==> src/rtl/fu_issue_arbiter_pkg.sv <==
// rtl/fu_issue_arbiter_pkg.sv - shared types and sizing for the FU issue arbiter
package fu_issue_arbiter_pkg;

   localparam int NUM_RS      = 4;
   localparam int RS_IDX_SIZE = 3;
   localparam int TIMEOUT     = 64;

   localparam int IDX_W = RS_IDX_SIZE + 1;
   localparam int SRC_W = $clog2(NUM_RS);
   localparam int CNT_W = $clog2(TIMEOUT) + 1;

   localparam logic [IDX_W-1:0] INVALID_RS_INDEX = {1'b1, {RS_IDX_SIZE{1'b0}}};

   typedef enum logic [1:0] {
      IDLE  = 2'd0,
      ISSUE = 2'd1,
      EXEC  = 2'd2,
      FLUSH = 2'd3
   } arb_state_t;

   // Round-robin successor of a winner, wrapping at NUM_RS rather than at 2**SRC_W.
   function automatic logic [SRC_W-1:0] next_ptr(input logic [SRC_W-1:0] winner);
      if (winner == SRC_W'(NUM_RS - 1)) begin
         return '0;
      end
      return winner + 1'b1;
   endfunction

endpackage

==> src/rtl/fu_issue_arbiter_rr_picker.sv <==
// rtl/fu_issue_arbiter_rr_picker.sv - combinational round-robin pick starting at rr_ptr
module fu_issue_arbiter_rr_picker
   import fu_issue_arbiter_pkg::*;
(
   input  logic [NUM_RS-1:0] req,
   input  logic [SRC_W-1:0]  rr_ptr,
   output logic [SRC_W-1:0]  winner,
   output logic              any_req
);

   int idx;

   // Scan farthest offset first so the closest requester to rr_ptr is the last write.
   always_comb begin
      winner  = '0;
      any_req = 1'b0;
      idx     = 0;
      for (int off = NUM_RS - 1; off >= 0; off--) begin
         idx = (int'(rr_ptr) + off) % NUM_RS;
         if (req[idx[SRC_W-1:0]]) begin
            winner  = idx[SRC_W-1:0];
            any_req = 1'b1;
         end
      end
   end

endmodule

==> src/rtl/fu_issue_arbiter.sv <==
// rtl/fu_issue_arbiter.sv - shares one FU among NUM_RS reservation stations with flush support
// Optional EXEC watchdog and sticky out_timeout enabled by FU_ISSUE_TIMEOUT_EN.
module fu_issue_arbiter
   import fu_issue_arbiter_pkg::*;
(
   input  logic                         in_clk,
   input  logic                         in_rst,
   input  logic [NUM_RS-1:0][IDX_W-1:0] in_rs_ready_index,
   input  logic                         in_fu_ready,
   input  logic                         in_fu_done,
   input  logic                         in_rob_is_mispred,
   output logic [NUM_RS-1:0]            out_rs_grant,
   output logic                         out_fu_start,
   output logic [SRC_W-1:0]             out_fu_src,
   output logic [IDX_W-1:0]             out_fu_entry_index,
   output logic                         out_fu_kill,
`ifdef FU_ISSUE_TIMEOUT_EN
   output logic                         out_timeout,
`endif
   output logic                         out_busy
);

   arb_state_t        state_q, state_d;
   logic [SRC_W-1:0]  rr_ptr_q, rr_ptr_d;
   logic [NUM_RS-1:0] grant_q, grant_d;
   logic              start_q, start_d;
   logic [SRC_W-1:0]  src_q, src_d;
   logic [IDX_W-1:0]  entry_q, entry_d;
   logic              kill_q, kill_d;
   logic              busy_q, busy_d;
`ifdef FU_ISSUE_TIMEOUT_EN
   logic [CNT_W-1:0]  exec_cnt_q, exec_cnt_d;
   logic              timeout_q, timeout_d;
`endif

   logic [NUM_RS-1:0] req;
   logic [SRC_W-1:0]  winner;
   logic              any_req;

   always_comb begin
      req = '0;
      for (int i = 0; i < NUM_RS; i++) begin
         req[i] = ~in_rs_ready_index[i][RS_IDX_SIZE];
      end
   end

   fu_issue_arbiter_rr_picker u_picker (
      .req     (req),
      .rr_ptr  (rr_ptr_q),
      .winner  (winner),
      .any_req (any_req)
   );

   always_comb begin
      state_d    = state_q;
      rr_ptr_d   = rr_ptr_q;
      grant_d    = '0;
      start_d    = 1'b0;
      src_d      = src_q;
      entry_d    = entry_q;
      kill_d     = 1'b0;
`ifdef FU_ISSUE_TIMEOUT_EN
      exec_cnt_d = exec_cnt_q;
      timeout_d  = timeout_q;
`endif
      // Mispredict overrides everything; kill only matters if the FU holds work.
      if (in_rob_is_mispred) begin
         state_d = FLUSH;
         kill_d  = (state_q == ISSUE) || (state_q == EXEC);
      end else begin
         unique case (state_q)
            IDLE: begin
               if (any_req && in_fu_ready) begin
                  state_d         = ISSUE;
                  grant_d[winner] = 1'b1;
                  start_d         = 1'b1;
                  src_d           = winner;
                  entry_d         = in_rs_ready_index[winner];
                  rr_ptr_d        = next_ptr(winner);
               end
            end
            ISSUE: begin
               state_d    = EXEC;
`ifdef FU_ISSUE_TIMEOUT_EN
               exec_cnt_d = '0;
`endif
            end
            EXEC: begin
               if (in_fu_done) begin
                  state_d = IDLE;
`ifdef FU_ISSUE_TIMEOUT_EN
               end else if (exec_cnt_q == CNT_W'(TIMEOUT - 1)) begin
                  state_d   = FLUSH;
                  kill_d    = 1'b1;
                  timeout_d = 1'b1;
               end else begin
                  exec_cnt_d = exec_cnt_q + 1'b1;
`endif
               end
            end
            FLUSH: begin
               state_d = IDLE;
            end
            default: begin
               state_d = IDLE;
            end
         endcase
      end
      busy_d = (state_d == ISSUE) || (state_d == EXEC);
   end

   always_ff @(posedge in_clk) begin
      if (in_rst) begin
         state_q    <= IDLE;
         rr_ptr_q   <= '0;
         grant_q    <= '0;
         start_q    <= 1'b0;
         src_q      <= '0;
         entry_q    <= INVALID_RS_INDEX;
         kill_q     <= 1'b0;
         busy_q     <= 1'b0;
`ifdef FU_ISSUE_TIMEOUT_EN
         exec_cnt_q <= '0;
         timeout_q  <= 1'b0;
`endif
      end else begin
         state_q    <= state_d;
         rr_ptr_q   <= rr_ptr_d;
         grant_q    <= grant_d;
         start_q    <= start_d;
         src_q      <= src_d;
         entry_q    <= entry_d;
         kill_q     <= kill_d;
         busy_q     <= busy_d;
`ifdef FU_ISSUE_TIMEOUT_EN
         exec_cnt_q <= exec_cnt_d;
         timeout_q  <= timeout_d;
`endif
      end
   end

   assign out_rs_grant       = grant_q;
   assign out_fu_start       = start_q;
   assign out_fu_src         = src_q;
   assign out_fu_entry_index = entry_q;
   assign out_fu_kill        = kill_q;
   assign out_busy           = busy_q;
`ifdef FU_ISSUE_TIMEOUT_EN
   assign out_timeout        = timeout_q;
`endif

endmodule

==> config.mk <==
export PLATFORM = asap7
export DESIGN_NAME = fu_issue_arbiter
export DESIGN_NICKNAME = d
export VERILOG_FILES = /design/src/rtl/fu_issue_arbiter_pkg.sv /design/src/rtl/fu_issue_arbiter_rr_picker.sv /design/src/rtl/fu_issue_arbiter.sv
export SDC_FILE = /design/constraint.sdc
export NUM_CORES = 1
export LEC_CHECK = 0
export BUFFER_PORTS_ARGS = -buffer_cell BUFx4_ASAP7_75t_R
export CORE_ASPECT_RATIO = 0.7
export CORE_MARGIN = 1.5
export CORE_UTILIZATION = 50
export CORNER = BC
export DETAILED_ROUTE_END_ITERATION = 10
export MAX_ROUTING_LAYER = M5
export PLACE_DENSITY = 0.8
export SETUP_SLACK_MARGIN = 50.0
export SYNTH_ARGS = -nofsm -noshare
export SYNTH_HDL_FRONTEND = slang
export SYNTH_SLANG_ARGS = --single-unit
==> constraint.sdc <==
# times in ps, capacitances in fF
create_clock -name in_clk -period 201 [get_ports in_clk]
set_input_delay 10.05 -clock in_clk [delete_from_list [all_inputs] [get_ports in_clk]]
set_output_delay 10.05 -clock in_clk [all_outputs]
set_load 10 [all_outputs]
==> flow_metrics.py, run 1 <==
metrics = {
    "synthesis": {
        "synthesis.area_um2": 12.7,
        "yosysSeqAreaShare": 0.392,
        "synth_seq_cells": 17,
        "yosys.area_share.simple": 0.200,
        "yosysUniqueCellTypes": 25,
        "synth_xor_area_frac": 0.0253,
        "syn_inst": 105,
        "synth_comb_area_leader": "compound AO/OA/AOI/OAI gates",
        "synth-compound-area-share": 0.253,
        "postSynthAreaPerCell_um2": 0.121,
        "synth_nets": 126,
        "synth_warnings": 1,
        "synthAdderAreaFrac": 0,
    },
    "cells_and_area": {
        "final_layout_size_suffix_gt1_frac": 0.519,
        "nets": 176,
        "diodes": 0,
        "final_util": 0.768,
        "area_growth_pct": 47.2,
    },
    "power": {
        "pwr-share-comb": 0.301,
        "power_leakage_nw": 12.8,
        "p_per_area_nw_per_um2": 18100,
        "p_int_uw": 241,
        "p_switching_uw": 96.3,
        "vdd_drop_max_mv": 3.60,
        "p_sw_frac": 0.285,
        "pwr-share-seq": 0.413,
        "power.share.clock": 0.287,
    },
    "sta": {
        "max-slew-margin-rel": 0.888,
        "setup_viol": 0,
        "fin_crit_sh": 0.855,
        "post-route-min-period_ps": 172,
        "rsz0062_at_grt": "yes",
        "fin_setup_tns_ps": 0,
        "finClkSkew_ps": 3.17,
        "fmax_ghz": 5.82,
        "finalMaxSlewViolations": 0,
        "tightest_slew_ps": 35.9,
        "hold_violations": 0,
    },
    "clock_network": {
        "clock-root-buffer": "BUFx2",
        "clock_latency_ps": 34,
        "cts_tree": "done",
        "clockBufferDepth": 2,
        "cts_buffers": 3,
        "h-tree-depth": 1,
        "cts_sinks": 17,
        "clk_pin_slew_ps": 24,
    },
    "detailed_routing": {
        "drc": 0,
        "vias_per_cell": 5.93,
        "wirelength_um": 283,
        "drt_pre_antenna_iters": 2,
        "drt_iter0_markers": 19,
        "vias": 1091,
        "final_antenna_net_count": 0,
        "wl_per_cell_um": 1.54,
    },
    "placement": {
        "gp_congestion": 0.504,
        "portBuffers": 33,
        "hpwl_um": 206,
    },
    "setup_path": {
        "cp-end-kind": "register",
        "required_ps": 228,
        "arrival_ps": 199,
        "cp-start-kind": "register",
        "path_max_fanout": 6,
        "crit_type": "register to register",
    },
    "worst_hold_path": {
        "hold_path.class": "input pin to register",
    },
    "global_route": {
        "grt_max_degree": 11,
        "grt_first_pass_wirelength_um": 429,
        "grtUsageTotal": 0.0711,
        "grt_pass1_vias": 971,
        "grt_overflow_total": 0,
    },
    "floorplan": {
        "start_util": 0.521,
        "dieHeight_um": 7.21,
        "die_x_um": 9.01,
        "dieArea_um2": 65.0,
        "design.core.area_um2": 24.3,
        "num_rows": 15,
        "ios": 34,
    },
    "status": {
        "status": "completed",
    },
    "job": {
        "cap_violations": 0,
    },
}
==> worst paths after layout <==
kind,end,cells past startpoint,slack [ps],start
worst max-delay path,out_fu_src[0],6,29,rr_ptr_q[1]
worst min-delay path,rr_ptr_q[0],3,0.3,in_rst
worst max register to register,out_fu_src[0],6,29,rr_ptr_q[1]
worst min register to register,out_fu_entry_index[3],2,47,out_fu_entry_index[3]
==> cell usage in the layout, fill, tap and decap left out, types with 2 or more instances in the layout <==
master / netlist / routed
OR3x1: 7 / 7
BUFx4: 0 / 33
OA211x2: 7 / 7
AND3x1: 3 / 3
AND2x2: 6 / 6
BUFx6f: 2 / 2
OR2x2: 2 / 2
INVx1: 24 / 23
AOI21x1: 3 / 3
DFFHQNx1: 17 / 16
AO21x1: 9 / 8
AOI22x1: 1 / 2
BUFx3: 2 / 11
NOR2x1: 3 / 2
NAND2x1: 3 / 3
OA21x2: 3 / 3
BUFx2: 0 / 5
AND4x1: 2 / 2
OAI21x1: 3 / 3
==> metrics by stage <==
step | std cells | hold slack [ps] | worst slack [ps] | cell area (um2) | power, mW
3_5_place_dp | 167 | 28.1 | 7.54 | 16.8 | 0.233
6_report | 184 | 0.334 | 29.1 | 18.6 | 0.338
2_1_floorplan | 105 | 9.51 | 19.3 | 12.7 | 0.207
5_1_grt | 184 | 0.486 | 27.2 | 18.6 | 0.345
4_1_cts | 182 | 0.266 | 31.6 | 18.5 | 0.336
3_3_place_gp | 167 | 27.5 | 10.6 | 16.8 | 0.232
==> sequential cells by signal, summed over array words and instances (netlist names) <==
| signal | flops |
|---|---|
| state_q | 2 |
| rr_ptr_q | 2 |
| out_fu_entry_index | 4 |
| out_fu_kill | 1 |
| out_busy | 1 |
| out_rs_grant | 4 |
| out_fu_start | 1 |
| out_fu_src | 2 |
==> cell type report <==
cell class              instances  area (um2)
clock buffers                   4       0.452
fillers                       117        5.64
repair buffers                 48        4.77
inverters                      24        1.08
multi-input cells              61        6.49
well taps                      30       0.875
flip-flops and latches         17        4.97
==> power groups by stage <==
| stage | clock, mW | combinational, mW | sequential (mW) |
|---|---|---|---|
| 2_1_floorplan | 0 | 0.0630 | 0.144 |
| 3_3_place_gp | 0 | 0.0876 | 0.145 |
| 3_5_place_dp | 0 | 0.0883 | 0.145 |
| 4_1_cts | 0.0969 | 0.0997 | 0.139 |
| 5_1_grt | 0.101 | 0.104 | 0.140 |
| 6_report | 0.0968 | 0.102 | 0.139 |
==> cells by family after synthesis <==
logic type,after synthesis
AO/OA/AOI/OAI,29
buffers and inverters,29
AND/OR/NAND/NOR,28
flip-flops,17
XOR/XNOR,2
==> critical path, cell delays in order, from the launching register on <==
cell	delay, ps
DFFHQNx2	54
NAND2x1	8
OA211x2	25
AO221x2	33
NOR2x1	16
AO21x1	14
AND2x2	14
==> layer usage <==
layer | wire (um) | global-route usage
M6 | 0 | -
M2 | 108 | 0.112
M3 | 122 | 0.0976
M5 | 21 | 0.0340
M7 | 0 | -
M4 | 30 | 0.0258
==> what timing repair did <==
item	in CTS	in global routing
setup buffers	7	2
resized for setup	8	0
hold buffers	2	0
endpoints found under the hold margin	5	0
gates cloned	2	0
endpoints found under the setup margin	11	11
pin swaps	6	3
==> cells in the mapped netlist <==
| cell type | instances | area share |
|---|---|---|
| INVx1 | 24 | 0.083 |
| DFFHQNx1 | 17 | 0.39 |
| AO21x1 | 9 | 0.062 |
| OA211x2 | 7 | 0.065 |
| OR3x1 | 7 | 0.048 |
| AND2x2 | 6 | 0.041 |
| AND3x1 | 3 | 0.021 |
| AOI21x1 | 3 | 0.028 |
| NAND2x1 | 3 | 0.021 |
| NOR2x1 | 3 | 0.021 |
| OA21x2 | 3 | 0.024 |
| OAI21x1 | 3 | 0.028 |
| AND4x1 | 2 | 0.016 |
| BUFx3 | 2 | 0.014 |
| BUFx6f | 2 | 0.023 |
| OR2x2 | 2 | 0.014 |
| AO221x1 | 1 | 0.012 |
| AO22x1 | 1 | 0.010 |
| AOI211x1 | 1 | 0.014 |
| AOI22x1 | 1 | 0.012 |
| BUFx4f | 1 | 0.0092 |
| OR3x4 | 1 | 0.010 |
| OR4x1 | 1 | 0.0081 |
| XNOR2x2 | 1 | 0.013 |
| XOR2x2 | 1 | 0.013 |
No activity file was read; power rests on OpenSTA's default activity.
==> run 2, diff against run 1 <==
--- a/config.mk
+++ b/config.mk
@@ -13,7 +13,6 @@
 export DETAILED_ROUTE_END_ITERATION = 10
 export MAX_ROUTING_LAYER = M5
 export PLACE_DENSITY = 0.8
-export SETUP_SLACK_MARGIN = 50.0
 export SYNTH_ARGS = -nofsm -noshare
 export SYNTH_HDL_FRONTEND = slang
 export SYNTH_SLANG_ARGS = --single-unit
==> run 2 against run 1 <==
Maximum frequency down 11%. Largest cell class unchanged. Global-route usage fell by 0.49 points. Setup slack worse by 21 ps. Sequential power hardly changed. Worst hold slack better by 0.51 ps. First-iteration DRC count decreased by 37%. Critical endpoint is now out_fu_entry_index[2]. Sequential share of layout area is 2.0 points higher. Utilization shrank 5.6 points. Non-clock buffer count down 9. Cell count fell by 6.0%. Via count decreased by 9.3%. Clock skew shrank 0.34 ps.
==> flow_metrics.py, run 2 (synthesized netlist as in run 1, its figures left out) <==
metrics = {
    "status": {
        "status": "completed",
    },
    "global_route": {
        "grt_max_degree": 13,
        "grt_overflow_total": 0,
        "grt_pass1_vias": 970,
        "grt_first_pass_wirelength_um": 407,
        "grtUsageTotal": 0.0663,
    },
    "cells_and_area": {
        "final_layout_size_suffix_gt1_frac": 0.448,
        "diodes": 0,
        "mostFrequentLayoutCells": "BUFx4 (33), INVx1 (24), DFFHQNx1 (17)",
        "nets": 165,
        "final_common_cell": "BUFx4",
        "fill_cells": 125,
        "area_growth_pct": 36.4,
    },
    "sta": {
        "hold_violations": 0,
        "finalMaxSlewViolations": 0,
        "fin_ws_ps": 8.50,
        "max-slew-margin-rel": 0.817,
        "fin_crit_sh": 0.958,
        "rsz0062_at_grt": "no",
        "tightest_slew_ps": 58.7,
        "fin_setup_tns_ps": 0,
        "fmax_ghz": 5.19,
        "post-route-min-period_ps": 193,
        "setup_viol": 0,
        "hold_ws_ps": 0.846,
        "finClkSkew_ps": 2.84,
    },
    "floorplan": {
        "die_x_um": 9.01,
        "design.core.area_um2": 24.3,
        "start_util": 0.521,
        "num_rows": 15,
        "dieHeight_um": 7.21,
        "ios": 34,
        "dieArea_um2": 65.0,
    },
    "setup_path": {
        "arrival_ps": 226,
        "path_max_fanout": 8,
        "cp-start-kind": "register",
        "crit_type": "register to register",
        "required_ps": 234,
        "cp-end-kind": "register",
    },
    "clock_network": {
        "clock_latency_ps": 34,
        "postCtsHoldBufs": 2,
        "clockBufferDepth": 2,
        "cts_setup_buffers": 0,
        "cts_resized": 0,
        "cts_tree": "done",
        "h-tree-depth": 1,
        "clk_pin_slew_ps": 24,
        "cts_sinks": 17,
        "cts_buffers": 3,
        "clock-root-buffer": "BUFx2",
    },
    "detailed_routing": {
        "drt_iter0_markers": 12,
        "wl_per_cell_um": 1.47,
        "vias": 989,
        "dr_wl_m4_um": 21,
        "dr_wl_m3_um": 106,
        "drt_pre_antenna_iters": 4,
        "maxUsedRoutingLayer": "M5",
        "drc": 0,
        "wirelength_um": 254,
        "vias_per_cell": 5.72,
        "final_antenna_net_count": 0,
        "wl_m2_um": 101,
    },
    "job": {
        "cap_violations": 0,
    },
    "placement": {
        "portBuffers": 33,
        "place_ws_ps": 5.89,
        "hpwl_um": 206,
        "gp_congestion": 0.498,
    },
    "power": {
        "power_leakage_nw": 11.0,
        "p_per_area_nw_per_um2": 18800,
        "vdd_drop_max_mv": 4.90,
    },
    "worst_hold_path": {
        "hold_path.class": "input pin to register",
    },
}
-- run 2: changes by cell type in the layout (fill, tap and decap cells not counted), sizes merged --
cell | before | now
OR2 | 3 | 2
AOI22 | 2 | 1
BUF | 52 | 43
-- run 2: report_power, final --
group	internal, mW	leakage (nW)	switching, mW
logic	0.0442	7.88	0.0445
registers	0.135	2.74	0.00457
clock network	0.0538	0.359	0.0429
-- run 2: area by class of cell --
| class | instances | area [um2] | area share |
|---|---|---|---|
| Inverter | 24 | 1.05 | 0.0608 |
| Multi-Input combinational cell | 59 | 6.07 | 0.351 |
| Tap cell | 30 | 0.875 | 0.0507 |
| Timing Repair Buffer | 39 | 3.86 | 0.224 |
| Clock buffer | 4 | 0.452 | 0.0262 |
| Sequential cell | 17 | 4.96 | 0.287 |
-- run 2: final timing paths --
check	startpoint	to	slack (ps)	cells past startpoint
worst max-delay path	rr_ptr_q[1]	out_fu_entry_index[2]	8	6
worst min-delay path	in_rst	rr_ptr_q[0]	0.8	3
worst max register to register	rr_ptr_q[1]	out_fu_entry_index[2]	8	6
worst min register to register	rr_ptr_q[0]	rr_ptr_q[0]	46	1
-- run 2: stage by stage --
stage	util	area [um2]	cells	total power, mW
after floorplan	-	12.7	105	0.206
after global placement	0.686	16.7	167	0.232
after detailed placement	0.686	16.7	167	0.233
after CTS	0.711	17.3	173	0.326
after global routing	0.711	17.3	173	0.334
final	0.711	17.3	173	0.325
-- run 2: metal layers --
| layer | vias up | GRT usage |
|---|---|---|
| M1 | 419 | - |
| M2 | 482 | 0.105 |
| M3 | 67 | 0.0910 |
| M4 | 21 | 0.0200 |
| M5 | 0 | 0.0354 |
| M6 | 0 | - |
| M7 | - | - |
-- run 2: critical path: stages (launching register included) --
cell      delay, ps
DFFHQNx1         62
OAI21x1          10
AO21x1           19
AO22x1           34
OR3x1            25
AO21x1           15
OA211x2          25
==> run 3, diff against run 2 <==
--- a/config.mk
+++ b/config.mk
@@ -6,7 +6,7 @@
 export NUM_CORES = 1
 export LEC_CHECK = 0
 export BUFFER_PORTS_ARGS = -buffer_cell BUFx4_ASAP7_75t_R
-export CORE_ASPECT_RATIO = 0.7
+export CORE_ASPECT_RATIO = 0.75
 export CORE_MARGIN = 1.5
 export CORE_UTILIZATION = 50
 export CORNER = BC
==> run 3 against run 2 <==
Clock-buffer cell count unchanged. Sequential cell count unchanged. Cell area increased by 0.51%. Sequential share of layout area decreased by 0.14 points. Power about the same. Clock skew decreased by 0.14 ps.
==> flow_metrics.py, run 3 (synthesized netlist as in run 1, its figures left out) <==
metrics = {
    "clock_network": {
        "cts_resized": 0,
        "cts_buffers": 3,
        "cts_sinks": 17,
        "clock-root-buffer": "BUFx2",
        "clock_latency_ps": 33,
        "cts_tree": "done",
        "clockBufferDepth": 2,
        "cts_setup_buffers": 0,
        "clk_pin_slew_ps": 23,
        "h-tree-depth": 1,
    },
    "detailed_routing": {
        "wl_m2_um": 103,
        "drt_iter0_markers": 5,
        "drc": 0,
        "dr_wl_m3_um": 90,
        "wl_per_cell_um": 1.37,
        "drt_pre_antenna_iters": 2,
        "final_antenna_net_count": 0,
        "wirelength_um": 239,
        "dr_wl_m4_um": 21,
        "vias": 954,
        "vias_per_cell": 5.48,
    },
    "cells_and_area": {
        "final_util": 0.741,
        "nets": 166,
        "final_cells": 174,
        "final_layout_size_suffix_gt1_frac": 0.451,
        "area_growth_pct": 37.1,
        "mostFrequentLayoutCells": "BUFx4 (33), INVx1 (24), DFFHQNx1 (17)",
        "final_common_cell": "BUFx4",
        "diodes": 0,
    },
    "global_route": {
        "grt_first_pass_wirelength_um": 404,
        "grt_overflow_total": 0,
        "grt_max_degree": 13,
        "grtUsageTotal": 0.0627,
        "grt_pass1_vias": 948,
    },
    "setup_path": {
        "cp-start-kind": "register",
        "crit_type": "register to register",
        "crit_chain": "OAI21x1, AO21x1, AOI22x1, OR3x1, AO21x1, OA211x2",
        "arrival_ps": 223,
        "path_max_fanout": 10,
        "cp-end-kind": "register",
        "cp_slowest_stage_delay_ps": 61,
        "crit_path_top_delay_cell": "DFFHQNx1",
        "required_ps": 234,
        "worst-path-buf-inv": 0,
        "timing.critical_path.mode_cell": "AO21x1",
        "crit_family": "compound AO/OA/AOI/OAI gates",
    },
    "floorplan": {
        "ios": 34,
        "die_x_um": 8.81,
        "start_util": 0.541,
        "dieHeight_um": 7.36,
        "design.core.area_um2": 23.4,
        "dieArea_um2": 64.8,
        "num_rows": 15,
    },
    "sta": {
        "fmax_ghz": 5.26,
        "hold_violations": 0,
        "setup_viol": 0,
        "post-route-min-period_ps": 190,
        "finClkSkew_ps": 2.70,
        "finalMaxSlewViolations": 0,
        "max-slew-margin-rel": 0.817,
        "fin_setup_tns_ps": 0,
        "rsz0062_at_grt": "no",
        "fin_crit_sh": 0.945,
        "tightest_slew_ps": 58.7,
    },
    "placement": {
        "portBuffers": 33,
        "gp_congestion": 0.502,
        "post-place-cells": 168,
        "hpwl_um": 206,
    },
    "power": {
        "p_per_area_nw_per_um2": 18800,
        "power_leakage_nw": 11.1,
        "total_power_uw": 325,
        "vdd_drop_max_mv": 8.27,
    },
    "job": {
        "cap_violations": 0,
    },
    "status": {
        "status": "completed",
    },
    "worst_hold_path": {
        "hold_path.class": "input pin to register",
    },
}
-- run 3: where the power goes --
part | total, mW | internal (mW) | leakage, nW | switching (mW)
Clock | 0.0963 | 0.0538 | 0.359 | 0.0425
Combinational | 0.0894 | 0.0451 | 7.97 | 0.0442
Sequential | 0.140 | 0.135 | 2.74 | 0.00455
Total | 0.325 | 0.234 | 11.1 | 0.0913
-- run 3: metal layers --
| layer | vias up | track usage | share of wire |
|---|---|---|---|
| M1 | 421 | - | - |
| M3 | 56 | 0.0776 | 0.38 |
| M2 | 456 | 0.104 | 0.43 |
| M7 | - | - | 0 |
| M5 | 0 | 0.0351 | 0.10 |
| M6 | 0 | - | 0 |
| M4 | 21 | 0.0228 | 0.088 |
-- run 3: through the flow --
step | setup WS (ps) | hold slack (ps) | area, um2
2_1_floorplan | 19.3 | 9.51 | 12.7
3_3_place_gp | 12.4 | 27.6 | 16.8
3_5_place_dp | 8.72 | 27.9 | 16.8
4_1_cts | 13.3 | 1.74 | 17.4
5_1_grt | 5.89 | 1.32 | 17.4
6_report | 11.0 | 1.52 | 17.4
-- run 3: timing repair --
item                                   in CTS  in global routing
hold buffers                                2                  0
endpoints found under the hold margin       4                  0
setup endpoints to repair                   0                  0
-- run 3: final timing paths --
path                           end   startpoint  depth (start not counted)  slack [ps]
min                    rr_ptr_q[0]       in_rst                          3           2
max          out_fu_entry_index[2]  rr_ptr_q[1]                          6          11
max reg2reg  out_fu_entry_index[2]  rr_ptr_q[1]                          6          11
min reg2reg            rr_ptr_q[0]  rr_ptr_q[0]                          1          46
-- run 3: worst reg2reg max path: stages (launching register included) --
cell and delay, ps:
DFFHQNx1 61, OAI21x1 17, AO21x1 20, AOI22x1 24
OR3x1 27, AO21x1 16, OA211x2 25
-- run 3: area by class of cell --
| type | count | area, um2 |
|---|---|---|
| fillers | 136 | 6.05 |
| inverters | 24 | 1.05 |
| flip-flops and latches | 17 | 4.96 |
| well taps | 30 | 0.875 |
| multi-input cells | 59 | 6.07 |
| repair buffers | 40 | 3.95 |
| clock buffers | 4 | 0.452 |
